`config.mk`:
```
export PLATFORM = ihp-sg13g2
export DESIGN_NAME = store_align_unit
export DESIGN_NICKNAME = d
export VERILOG_FILES = /design/src/rtl/store_align_unit.sv
export SDC_FILE = /design/constraint.sdc
export NUM_CORES = 1
export LEC_CHECK = 0
export BUFFER_PORTS_ARGS = -buffer_cell sg13g2_buf_4
export CAP_MARGIN = 15
export CORE_ASPECT_RATIO = 1.4
export CORE_MARGIN = 24
export CORE_UTILIZATION = 40
export CTS_CLUSTER_SIZE = 7
export DETAILED_ROUTE_END_ITERATION = 10
export PLACE_DENSITY = 0.66
export SLEW_MARGIN = 40
export SYNTH_ARGS = -nofsm -noshare
export SYNTH_HDL_FRONTEND = slang
export SYNTH_SLANG_ARGS = --single-unit
```
`constraint.sdc`:
```
create_clock -name clk_i -period 1.43 [get_ports clk_i]
set_input_delay 0.143 -clock clk_i [delete_from_list [all_inputs] [get_ports clk_i]]
set_output_delay 0.143 -clock clk_i [all_outputs]
set_load 0.01 [all_outputs]
```
`src/rtl/store_align_unit.sv`:
```
`timescale 1ns/1ps
// Store path LSU -> data bus: lane alignment, byte enables, req/gnt/rvalid, zero-filled lanes; accept-to-done 3 cycles per beat at best.
// Backpressure: one store in flight, st_ready_o only in IDLE; request held stable until data_gnt_i.
// Build option STORE_MISALIGN_SPLIT_EN: split bus-word-crossing stores into two beats, else they end in error with no bus traffic.
module store_align_unit #(
    parameter int DATA_W = 32,
    parameter int ADDR_W = 32
) (
    input  logic                  clk_i,
    input  logic                  rst_ni,
    input  logic                  st_valid_i,
    output logic                  st_ready_o,
    input  logic [ADDR_W-1:0]     st_addr_i,
    input  logic [DATA_W-1:0]     st_wdata_i,
    input  logic [1:0]            st_size_i,
    output logic                  st_done_o,
    output logic                  st_err_o,
    output logic                  st_misaligned_o,
    output logic                  data_req_o,
    input  logic                  data_gnt_i,
    input  logic                  data_rvalid_i,
    input  logic                  data_err_i,
    output logic                  data_we_o,
    output logic [ADDR_W-1:0]     data_addr_o,
    output logic [DATA_W/8-1:0]   data_be_o,
    output logic [DATA_W-1:0]     data_wdata_o
);
    localparam int NB = DATA_W / 8;
    localparam int OW = $clog2(NB);

`ifdef STORE_MISALIGN_SPLIT_EN
    typedef enum logic [2:0] {
        S_IDLE  = 3'd0,
        S_REQ1  = 3'd1,
        S_WAIT1 = 3'd2,
        S_REQ2  = 3'd3,
        S_WAIT2 = 3'd4,
        S_DONE  = 3'd5
    } state_t;
`else
    typedef enum logic [2:0] {
        S_IDLE  = 3'd0,
        S_REQ1  = 3'd1,
        S_WAIT1 = 3'd2,
        S_DONE  = 3'd5
    } state_t;
`endif

    state_t                r_state;
    state_t                w_next;

    logic [ADDR_W-1:0]     r_addr;
    logic [2*NB-1:0]       r_be2;
    logic [2*DATA_W-1:0]   r_wd2;
    logic                  r_cross;
    logic                  r_err;

    logic [OW-1:0]         w_off;
    logic [3:0]            w_bytes;
    logic [4:0]            w_span;
    logic                  w_cross;
    logic                  w_legal;
    logic                  w_go_bus;
    logic                  w_accept;
    logic                  w_in_wait;
    logic [NB-1:0]         w_be_lo;
    logic [DATA_W-1:0]     w_wd_lo;
    logic [2*NB-1:0]       w_be2;
    logic [2*DATA_W-1:0]   w_wd2;

    assign w_off    = st_addr_i[OW-1:0];
    assign w_bytes  = 4'd1 << st_size_i;
    assign w_span   = 5'(w_off) + 5'(w_bytes);
    assign w_cross  = (w_span > 5'(NB));
    assign w_legal  = (st_size_i != 2'b11) || (DATA_W == 64);
    assign w_accept = st_valid_i && (r_state == S_IDLE);

`ifdef STORE_MISALIGN_SPLIT_EN
    assign w_go_bus  = w_legal;
    assign w_in_wait = (r_state == S_WAIT1) || (r_state == S_WAIT2);
`else
    // Without splitting, a crossing store cannot be expressed in one beat and is rejected.
    assign w_go_bus  = w_legal && !w_cross;
    assign w_in_wait = (r_state == S_WAIT1);
`endif

    // Keep only the bytes the size covers, LSB-justified, then move them onto the lanes.
    always_comb begin
        w_be_lo = '0;
        w_wd_lo = '0;
        for (int i = 0; i < NB; i++) begin
            if (i < int'(w_bytes)) begin
                w_be_lo[i]         = 1'b1;
                w_wd_lo[i*8 +: 8]  = st_wdata_i[i*8 +: 8];
            end
        end
    end

    assign w_be2 = {{NB{1'b0}}, w_be_lo} << w_off;
    assign w_wd2 = {{DATA_W{1'b0}}, w_wd_lo} << {w_off, 3'b000};

    always_ff @(posedge clk_i or negedge rst_ni) begin
        if (!rst_ni) begin
            r_state <= S_IDLE;
        end else begin
            r_state <= w_next;
        end
    end

    always_ff @(posedge clk_i or negedge rst_ni) begin
        if (!rst_ni) begin
            r_addr  <= '0;
            r_be2   <= '0;
            r_wd2   <= '0;
            r_cross <= 1'b0;
            r_err   <= 1'b0;
        end else if (w_accept) begin
            r_addr  <= {st_addr_i[ADDR_W-1:OW], {OW{1'b0}}};
            r_be2   <= w_be2;
            r_wd2   <= w_wd2;
            r_cross <= w_cross;
            r_err   <= !w_go_bus;
        end else if (w_in_wait && data_rvalid_i) begin
            r_err   <= data_err_i;
        end
    end

    always_comb begin
        w_next = r_state;
        case (r_state)
            S_IDLE: begin
                if (st_valid_i) begin
                    w_next = w_go_bus ? S_REQ1 : S_DONE;
                end
            end
            S_REQ1: begin
                if (data_gnt_i) begin
                    w_next = S_WAIT1;
                end
            end
            S_WAIT1: begin
                // Responses seen while still requesting are ignored; only WAIT states consume rvalid.
                if (data_rvalid_i) begin
                    w_next = S_DONE;
`ifdef STORE_MISALIGN_SPLIT_EN
                    if (!data_err_i && r_cross) begin
                        w_next = S_REQ2;
                    end
`endif
                end
            end
`ifdef STORE_MISALIGN_SPLIT_EN
            S_REQ2: begin
                if (data_gnt_i) begin
                    w_next = S_WAIT2;
                end
            end
            S_WAIT2: begin
                if (data_rvalid_i) begin
                    w_next = S_DONE;
                end
            end
`endif
            S_DONE:  w_next = S_IDLE;
            default: w_next = S_IDLE;
        endcase
    end

    always_comb begin
        st_ready_o      = 1'b0;
        st_done_o       = 1'b0;
        st_err_o        = 1'b0;
        st_misaligned_o = 1'b0;
        data_req_o      = 1'b0;
        data_we_o       = 1'b0;
        data_addr_o     = '0;
        data_be_o       = '0;
        data_wdata_o    = '0;
        case (r_state)
            S_IDLE: st_ready_o = 1'b1;
            S_REQ1: begin
                data_req_o   = 1'b1;
                data_we_o    = 1'b1;
                data_addr_o  = r_addr;
                data_be_o    = r_be2[NB-1:0];
                data_wdata_o = r_wd2[DATA_W-1:0];
            end
`ifdef STORE_MISALIGN_SPLIT_EN
            S_REQ2: begin
                data_req_o   = 1'b1;
                data_we_o    = 1'b1;
                data_addr_o  = r_addr + ADDR_W'(NB);
                data_be_o    = r_be2[2*NB-1:NB];
                data_wdata_o = r_wd2[2*DATA_W-1:DATA_W];
            end
`endif
            S_DONE: begin
                st_done_o       = 1'b1;
                st_err_o        = r_err;
                st_misaligned_o = r_cross;
            end
            default: ;
        endcase
    end

`ifndef STORE_MISALIGN_SPLIT_EN
    // Second-beat halves exist only for the split build.
    logic w_unused_hi;
    assign w_unused_hi = ^{r_be2[2*NB-1:NB], r_wd2[2*DATA_W-1:DATA_W]};
`endif

endmodule
```
==> flow_metrics.tcl, run 1 <==
set metrics [dict create \
    die-area_um2 33000 \
    worstPathRequired_ns 1.29 \
    drive_gt1_share_pct 31.1 \
    path_clk_slew_ns 0.03 \
    hold_viol 0 \
    die_w_um 160 \
    synth_compound_area_share_pct 10.8 \
    crit_fanout 8 \
    setup_violations 0 \
    clock-sinks 71 \
    muxShareOfSynthArea_pct 10.2 \
    rsz0062_at_grt "false" \
    slew_headroom_pct 86.9 \
    io_buffers 143 \
    timing.hold.ws_ns 0.0309 \
    diodes 0 \
    fin_cells 585 \
    wl_metal2_um 9280 \
    core_um2 17000 \
    vias 3258 \
    synth_xor_xnor_area_share_pct 0 \
    dr.pass1.iters 4 \
    grt_usage_pct 7.09 \
    grt_antenna_before_repair 0 \
    ys_seq_area_share_pct 49.1 \
    ioPinCount 146 \
    synth_top_flop_cell "dfrbpq_1" \
    grt_pass1_vias 3488 \
    post-route-period-util_pct 94.6 \
    place_congestion 0.583 \
    grt_overflow 0 \
    grt_max_degree 17 \
    synth_top_area_cell "dfrbpq_1" \
    status "finished with violations" \
    synth_area_leaders "dfrbpq_1, mux2_1, and2_1" \
    clock_latency_ns 0.29 \
    cts_max_path_buffers 2 \
    yosys.area_share.simple_pct 19.2 \
    h-tree-depth 4 \
    fmax_mhz 739 \
    start_kind "flip-flop" \
    via_per_inst 5.57 \
    fill_cells 908 \
    dieHeight_um 205 \
    nNetsFinal 650 \
    dr_wl_metal4_um 194 \
    synth_comb_area_leader "simple AND/OR/NAND/NOR gates" \
    power.total_mw 9.63 \
    cp.arrival_ns 1.21 \
    seqCellArea_um2 3480 \
    row_count 40 \
    taps 0 \
    postRouteWirelength_um 17300 \
    crit_type "reg -> out" \
    drv_slew 0 \
    violations "fanout limit" \
    ys_types 29 \
    avgSynthCellArea_um2 18.1 \
    syn_area_um2 7080 \
    cts-root-buf "buf_8" \
    placedCellCount 555 \
    postCtsHoldBufs 0 \
    hold_path_class "in -> reg" \
    area_delta_synth_final_pct 38.0 \
    numCtsBuffers 17 \
    dp_hpwl_um 14600 \
    yosys_register_bits 71 \
    p_leak_nw 538 \
    max_cap_violations 0 \
    antenna_left 0 \
    drt_iter0_drc 154 \
    initial_utilization_pct 41.7 \
    period_needed_ns 1.35 \
    powerDensity_nw_per_um2 985 \
    yosys_warnings 1 \
    peakVddDrop_mv 10.3 \
    setup_tns_ns 0 \
    cts_tree "done" \
    drv_fanout 1 \
    finClkSkew_ns 0.00349 \
    yosysTopAreaCellShare_pct 49.1 \
    metal3_length_um 7780 \
    multi_input_area_um2 2850 \
    end_kind "output port" \
    synthesis.instances 391 \
    wl_per_cell_um 29.5 \
    worst_pin_slew_ns 0.328 \
    route.detailed.drc 0 \
    grt_pass1_wl_um 25500 \
]
==> final timing paths <==
path	start	to	slack, ns	depth (start not counted)
setup / recovery	r_state[0]	data_wdata_o[30]	0.08	6
hold / removal	st_wdata_i[1]	r_wd2[1]	0.03	3
setup reg to reg	r_state[1]	r_wd2[29]	0.21	7
hold reg to reg	r_wd2[13]	r_wd2[13]	0.28	2
max in group asynchronous	rst_ni	r_cross	0.93	3
min in group asynchronous	rst_ni	r_be2[0]	0.05	1
==> metal layers <==
metal,track usage [%],part of all wire [%]
Metal3,11.3,45
Metal2,17.7,54
Metal4,0,1.1
Metal5,0,0
==> area by class of cell <==
class / instances / share of cell area (%)
clock buffer: 17 / 7.67
clock inverter: 9 / 0.501
inverter: 15 / 0.835
multi-input combinational: 271 / 29.1
sequential: 71 / 35.6
tie: 2 / 0.148
timing repair buffer: 200 / 26.1
==> what timing repair did <==
item                                    in CTS  in global routing
endpoints found under the setup margin      58                 54
setup buffers                                2                  2
endpoints found under the hold margin        0                  0
resized for setup                            5                  2
==> critical path: stages, from the launching register on <==
cell and delay [ns]:
dfrbpq_2 0.20, nor2b_2 0.11, nor2b_2 0.15, buf_4 0.15, buf_2 0.12, and2_1 0.11
buf_4 0.09
==> flip-flops by register name (all words and copies together) (netlist names) <==
register / count
r_addr: 30
r_wd2: 32
r_err: 1
r_be2: 4
r_cross: 1
r_state: 3
==> per-stage QoR <==
step | setup slack [ns] | cell area (um2) | utilization, %
floorplan | 0.459 | 7090 | -
global placement | 0.219 | 8930 | 52.6
detailed placement | 0.185 | 8930 | 52.6
CTS | 0.0288 | 9750 | 57.4
global route | 0.000710 | 9780 | 57.6
finish | 0.0773 | 9780 | 57.6
==> kinds of logic after synthesis <==
| group | Yosys count |
|---|---|
| other | 1 |
| buffers and inverters | 48 |
| DFF | 71 |
| and+or+nand+nor | 151 |
| AOI/OAI and AO/OA | 80 |
| muxes | 40 |
==> power by group <==
part,internal (mW),switching [mW]
Sequential,4.03,0.327
Combinational,1.67,1.23
Clock,1.69,0.682
Total,7.38,2.24
==> placed cells by master (no fill, tap or decap), drive strengths merged, types with 7 or more instances in the layout <==
cell type,instances
a21oi,35
a22oi,14
and2,69
buf,217
dfrbpq,71
inv,24
mux2,40
nand2,28
nand2b,7
nand3,8
nand3b,8
nor2,14
nor2b,8
o21ai,27
==> cell usage after synthesis (2+ instances only) <==
cell	count
dfrbpq_1	71
and2_1	69
mux2_1	40
a21oi_1	35
nand2_1	27
o21ai_1	27
inv_1	15
a22oi_1	14
nor2_1	13
buf_8	10
nand3_1	8
nand3b_1	8
buf_1	7
buf_2	7
buf_16	6
nand2b_1	6
nor2b_1	6
a21o_1	4
buf_4	3
nor3_1	3
or2_1	3
nor2b_2	2
Note: power is estimated with default switching activity, not from simulation.
==> run 2: changes to the inputs <==
--- a/config.mk
+++ b/config.mk
@@ -7,8 +7,7 @@
 export LEC_CHECK = 0
 export BUFFER_PORTS_ARGS = -buffer_cell sg13g2_buf_4
 export CAP_MARGIN = 15
-export CORE_ASPECT_RATIO = 1.4
-export CORE_MARGIN = 24
+export CORE_ASPECT_RATIO = 1.5
 export CORE_UTILIZATION = 40
 export CTS_CLUSTER_SIZE = 7
 export DETAILED_ROUTE_END_ITERATION = 10
==> constraint.sdc (replaced) <==
create_clock -name clk_i -period 1.75 [get_ports clk_i]
set_input_delay 0.175 -clock clk_i [delete_from_list [all_inputs] [get_ports clk_i]]
set_output_delay 0.175 -clock clk_i [all_outputs]
set_load 0.01 [all_outputs]
==> run 2 against run 1 <==
Against the previous run: the flow still finishes with violations (fanout limit); critical path depth grew 1; sequential power shrank 19%; count of clock-buffer cells in the layout is the same; first-iteration DRC count grew 12%; critical path type unchanged; largest cell class unchanged; highest routed layer unchanged.
==> flow_metrics.tcl, run 2 (synthesis gave the netlist of run 1 again) <==
set metrics [dict create \
    route.detailed.drc 0 \
    wl_metal2_um 8840 \
    start_kind "flip-flop" \
    max_cap_violations 0 \
    die_w_um 144 \
    drv_fanout 1 \
    period_needed_ns 1.61 \
    top_regs "r_wd2: 32 flops, r_addr: 30 flops, r_be2: 4 flops" \
    drv_slew 0 \
    postRouteWirelength_um 16200 \
    p_leak_nw 547 \
    layout_commonest_cell "buf_4" \
    timing.hold.ws_ns 0.0603 \
    area_delta_synth_final_pct 37.4 \
    largest_register_ffs 32 \
    cts_max_path_buffers 2 \
    numCtsBuffers 17 \
    largest_register "r_wd2" \
    cts_tree "done" \
    clock-sinks 71 \
    power.total_mw 7.82 \
    die-area_um2 28400 \
    critPathBufInv 4 \
    powerDensity_nw_per_um2 804 \
    post-route-period-util_pct 91.9 \
    postCtsHoldBufs 0 \
    metal3_length_um 7120 \
    multi_input_area_um2 2850 \
    dieHeight_um 198 \
    nNetsFinal 648 \
    drive_gt1_share_pct 30.0 \
    violations "fanout limit" \
    final_cell_mix "buf_4, dfrbpq_1, and2_1, buf_1, mux2_1" \
    via_per_inst 5.60 \
    setup_violations 0 \
    hold_path_class "in -> reg" \
    slowest_stage "dfrbpq_1" \
    worstPathRequired_ns 1.57 \
    grt_pass1_wl_um 24100 \
    fin_ws_ns 0.142 \
    cts-root-buf "buf_8" \
    place_congestion 0.544 \
    fill_cells 941 \
    taps 0 \
    vias 3262 \
    setup_tns_ns 0 \
    dr_wl_metal4_um 221 \
    final_util_pct 56.7 \
    h-tree-depth 4 \
    cp.arrival_ns 1.43 \
    worst_pin_slew_ns 0.359 \
    grt_overflow 0 \
    peakVddDrop_mv 9.58 \
    dp_hpwl_um 13500 \
    seqCellArea_um2 3480 \
    clock_latency_ns 0.30 \
    place_ws_ns 0.349 \
    grt_usage_pct 7.78 \
    wl_per_cell_um 27.8 \
    drt_iter0_drc 173 \
    end_kind "output port" \
    core_um2 17100 \
    grt_pass1_vias 3430 \
    grt_max_degree 17 \
    antenna_left 0 \
    io_buffers 143 \
    path_clk_slew_ns 0.03 \
    slew_headroom_pct 85.7 \
    hold_viol 0 \
    diodes 0 \
    rsz0062_at_grt "false" \
    dr.pass1.iters 4 \
    initial_utilization_pct 41.3 \
    fmax_mhz 622 \
    critical-path-max-stage-delay_ns 0.25 \
    critPathTopFamily "buffers and inverters" \
    crit_type "reg -> out" \
    grt_antenna_before_repair 0 \
    crit_fanout 8 \
    row_count 42 \
    status "finished with violations" \
    finClkSkew_ns 0.00658 \
    path_cells "nor2b_2, nor2b_2, buf_1, buf_2, buf_2, and2_1, buf_4" \
    ioPinCount 146 \
]
## run 2: changes by cell type in the layout (fill, tap and decap cells not counted)
cell,change
dfrbpq_1,+1
buf_1,+4
buf_2,-2
buf_4,-4
dfrbpq_2,-1
## run 2: path summary, 6_finish.rpt
kind                          startpoint               to  slack [ns]  cells past startpoint
setup / recovery              r_state[0]  data_wdata_o[1]        0.14                      7
hold / removal             st_wdata_i[4]         r_wd2[4]        0.06                      3
setup reg to reg              r_state[1]        r_addr[4]        0.42                      5
hold reg to reg                 r_wd2[9]         r_wd2[9]        0.28                      2
max in group asynchronous         rst_ni        r_addr[7]        1.13                      3
min in group asynchronous         rst_ni       r_addr[20]        0.09                      1
## run 2: per-stage QoR
step	instance area [um2]	std cells
final	9730	583
after global routing	9730	583
after CTS	9690	581
after detailed placement	8890	555
after global placement	8890	555
after floorplan	7090	392
## run 2: tightest hold or removal path: stages
cell	delay, ns
buf_4	0.06
nand3_1	0.04
o21ai_1	0.04
## run 2: layout make-up
type	instances	share of cell area, %
clock buffer	17	7.70
clock inverter	9	0.504
inverter	15	0.839
multi-input combinational	271	29.3
sequential	71	35.8
tie	2	0.149
timing repair buffer	198	25.8
## run 2: repair_timing
| action | 4_1_cts | 5_1_grt |
|---|---|---|
| gates resized for setup | 0 | 2 |
| setup endpoints to repair | 0 | 41 |
| setup buffers | 0 | 2 |
## run 2: routing by layer
layer	up-vias	global-route usage (%)	share of wire (%)
Metal1	1747	-	-
Metal2	1449	20.0	55
Metal3	66	11.9	44
Metal4	0	0	1.4
Metal5	-	0	0
## run 2: power by group
group / internal, mW / switching (mW) / total (mW)
sequential: 3.29 / 0.255 / 3.54
combinational: 1.33 / 1.00 / 2.33
clock: 1.38 / 0.563 / 1.94
total: 6.00 / 1.82 / 7.82
==> run 3: changes to the inputs <==
--- a/config.mk
+++ b/config.mk
@@ -12,6 +12,7 @@
 export CTS_CLUSTER_SIZE = 7
 export DETAILED_ROUTE_END_ITERATION = 10
 export PLACE_DENSITY = 0.66
+export RECOVER_POWER = 100
 export SLEW_MARGIN = 40
 export SYNTH_ARGS = -nofsm -noshare
 export SYNTH_HDL_FRONTEND = slang
==> run 3 against run 2 <==
Against the previous run: the run still ends with fanout limit unresolved; sequential power barely moved; count of clock-buffer cells in the layout did not move; combinational power fell by 2%.
==> flow_metrics.tcl, run 3 (synthesis gave the netlist of run 1 again) <==
set metrics [dict create \
    hold_viol 0 \
    setup_violations 0 \
    ioPinCount 146 \
    metal3_length_um 7100 \
    violations "fanout limit" \
    critPathLaunch "r_state[0]" \
    finClkSkew_ns 0.00662 \
    taps 0 \
    hold_path_class "in -> reg" \
    post-route-period-util_pct 92.0 \
    diodes 0 \
    grt_pass1_vias 3430 \
    dieHeight_um 198 \
    path_cells "nor2b_2, nor2b_2, buf_1, buf_2, buf_2, and2_1, buf_4" \
    max_cap_violations 0 \
    critical-path-max-stage-delay_ns 0.25 \
    worstPathRequired_ns 1.57 \
    row_count 42 \
    postRouteWirelength_um 16200 \
    initial_utilization_pct 41.3 \
    fill_cells 951 \
    seqCellArea_um2 3480 \
    status "finished with violations" \
    numCtsBuffers 17 \
    antenna_left 0 \
    multi_input_area_um2 2840 \
    postCtsHoldBufs 0 \
    wl_metal2_um 8830 \
    nNetsFinal 648 \
    highest_layer "Metal5" \
    crit_fanout 8 \
    top_regs "r_wd2: 32 flops, r_addr: 30 flops, r_be2: 4 flops" \
    powerDensity_nw_per_um2 803 \
    cp.arrival_ns 1.43 \
    fmax_mhz 621 \
    dp_hpwl_um 13500 \
    path_clk_slew_ns 0.03 \
    r2r_start "r_state[1]" \
    io_buffers 143 \
    p_leak_nw 546 \
    peakVddDrop_mv 9.55 \
    worst_r2r_path_depth 5 \
    drv_slew 0 \
    rr_endpoint "r_addr[4]" \
    vias 3261 \
    dr.pass1.iters 4 \
    slew_headroom_pct 85.9 \
    core_um2 17100 \
    final_cell_mix "buf_4, dfrbpq_1, and2_1, buf_1, mux2_1" \
    drt_iter0_drc 200 \
    largest_register_ffs 32 \
    slowest_stage "dfrbpq_1" \
    place_ws_ns 0.349 \
    grt_antenna_before_repair 0 \
    grt_pass1_wl_um 24100 \
    rsz0062_at_grt "false" \
    crit_type "reg -> out" \
    fin_ws_ns 0.140 \
    die_w_um 144 \
    crit_end "data_wdata_o[1]" \
    clock_latency_ns 0.30 \
    drive_gt1_share_pct 26.8 \
    largest_register "r_wd2" \
    layout_commonest_cell "buf_4" \
    regToRegSetupSlack_ns 0.32 \
    grt_usage_pct 7.78 \
    die-area_um2 28400 \
    h-tree-depth 4 \
    cts_max_path_buffers 2 \
    final_util_pct 56.4 \
    grt_overflow 0 \
    fin_cells 583 \
    start_kind "flip-flop" \
    clock-sinks 71 \
    wl_per_cell_um 27.7 \
    route.detailed.drc 0 \
    area_delta_synth_final_pct 36.6 \
    worst_pin_slew_ns 0.354 \
    end_kind "output port" \
    cts_tree "done" \
    placedCellCount 555 \
    grt_max_degree 17 \
    dr_wl_metal4_um 235 \
    period_needed_ns 1.61 \
    cts-root-buf "buf_8" \
    drv_fanout 1 \
    setup_tns_ns 0 \
    via_per_inst 5.59 \
    place_congestion 0.544 \
]
run 3: stage by stage:
stage,cell area [um2],total power [mW],hold WS (ns)
2_1_floorplan,7090,5.20,0.261
3_3_place_gp,8890,5.85,0.272
3_5_place_dp,8890,5.90,0.276
4_1_cts,9690,7.88,0.0445
5_1_grt,9670,8.16,0.0434
6_report,9670,7.77,0.0599
run 3: repair_timing:
item,in CTS,in global routing
resized for setup,0,2
setup buffers,0,2
setup endpoints to repair,0,41
run 3: layout make-up:
cell class | count | area share, %
Sequential cell | 71 | 36.0
Multi-Input combinational cell | 271 | 29.4
Timing Repair Buffer | 198 | 25.4
Clock buffer | 17 | 7.75
Inverter | 15 | 0.844
Clock inverter | 9 | 0.506
Tie cell | 2 | 0.150
run 3: worst min-delay path by stage:
| stage | startpoint | to | depth (start not counted) |
|---|---|---|---|
| floorplan | r_be2[2] | r_be2[2] | 2 |
| global placement | r_be2[2] | r_be2[2] | 2 |
| detailed placement | r_be2[3] | r_be2[3] | 2 |
| CTS | st_wdata_i[4] | r_wd2[4] | 3 |
| global route | st_addr_i[20] | r_addr[20] | 2 |
| finish | st_wdata_i[4] | r_wd2[4] | 3 |
run 3: routing by layer:
| metal | up-vias | GRT usage, % |
|---|---|---|
| Metal1 | 1745 | - |
| Metal2 | 1451 | 20.0 |
| Metal3 | 63 | 11.9 |
| Metal4 | 2 | 0 |
| Metal5 | - | 0 |
run 3: where the power goes:
group | switching (mW) | total (mW) | internal, mW
Sequential | 0.254 | 3.54 | 3.29
Combinational | 0.994 | 2.28 | 1.29
Clock | 0.562 | 1.94 | 1.38
run 3: critical path, delay by kind of cell, from the launching register on:
family	cells	cell delay (ns)
DFF	1	0.25
buffers and inverters	4	0.46
and+or+nand+nor	3	0.44
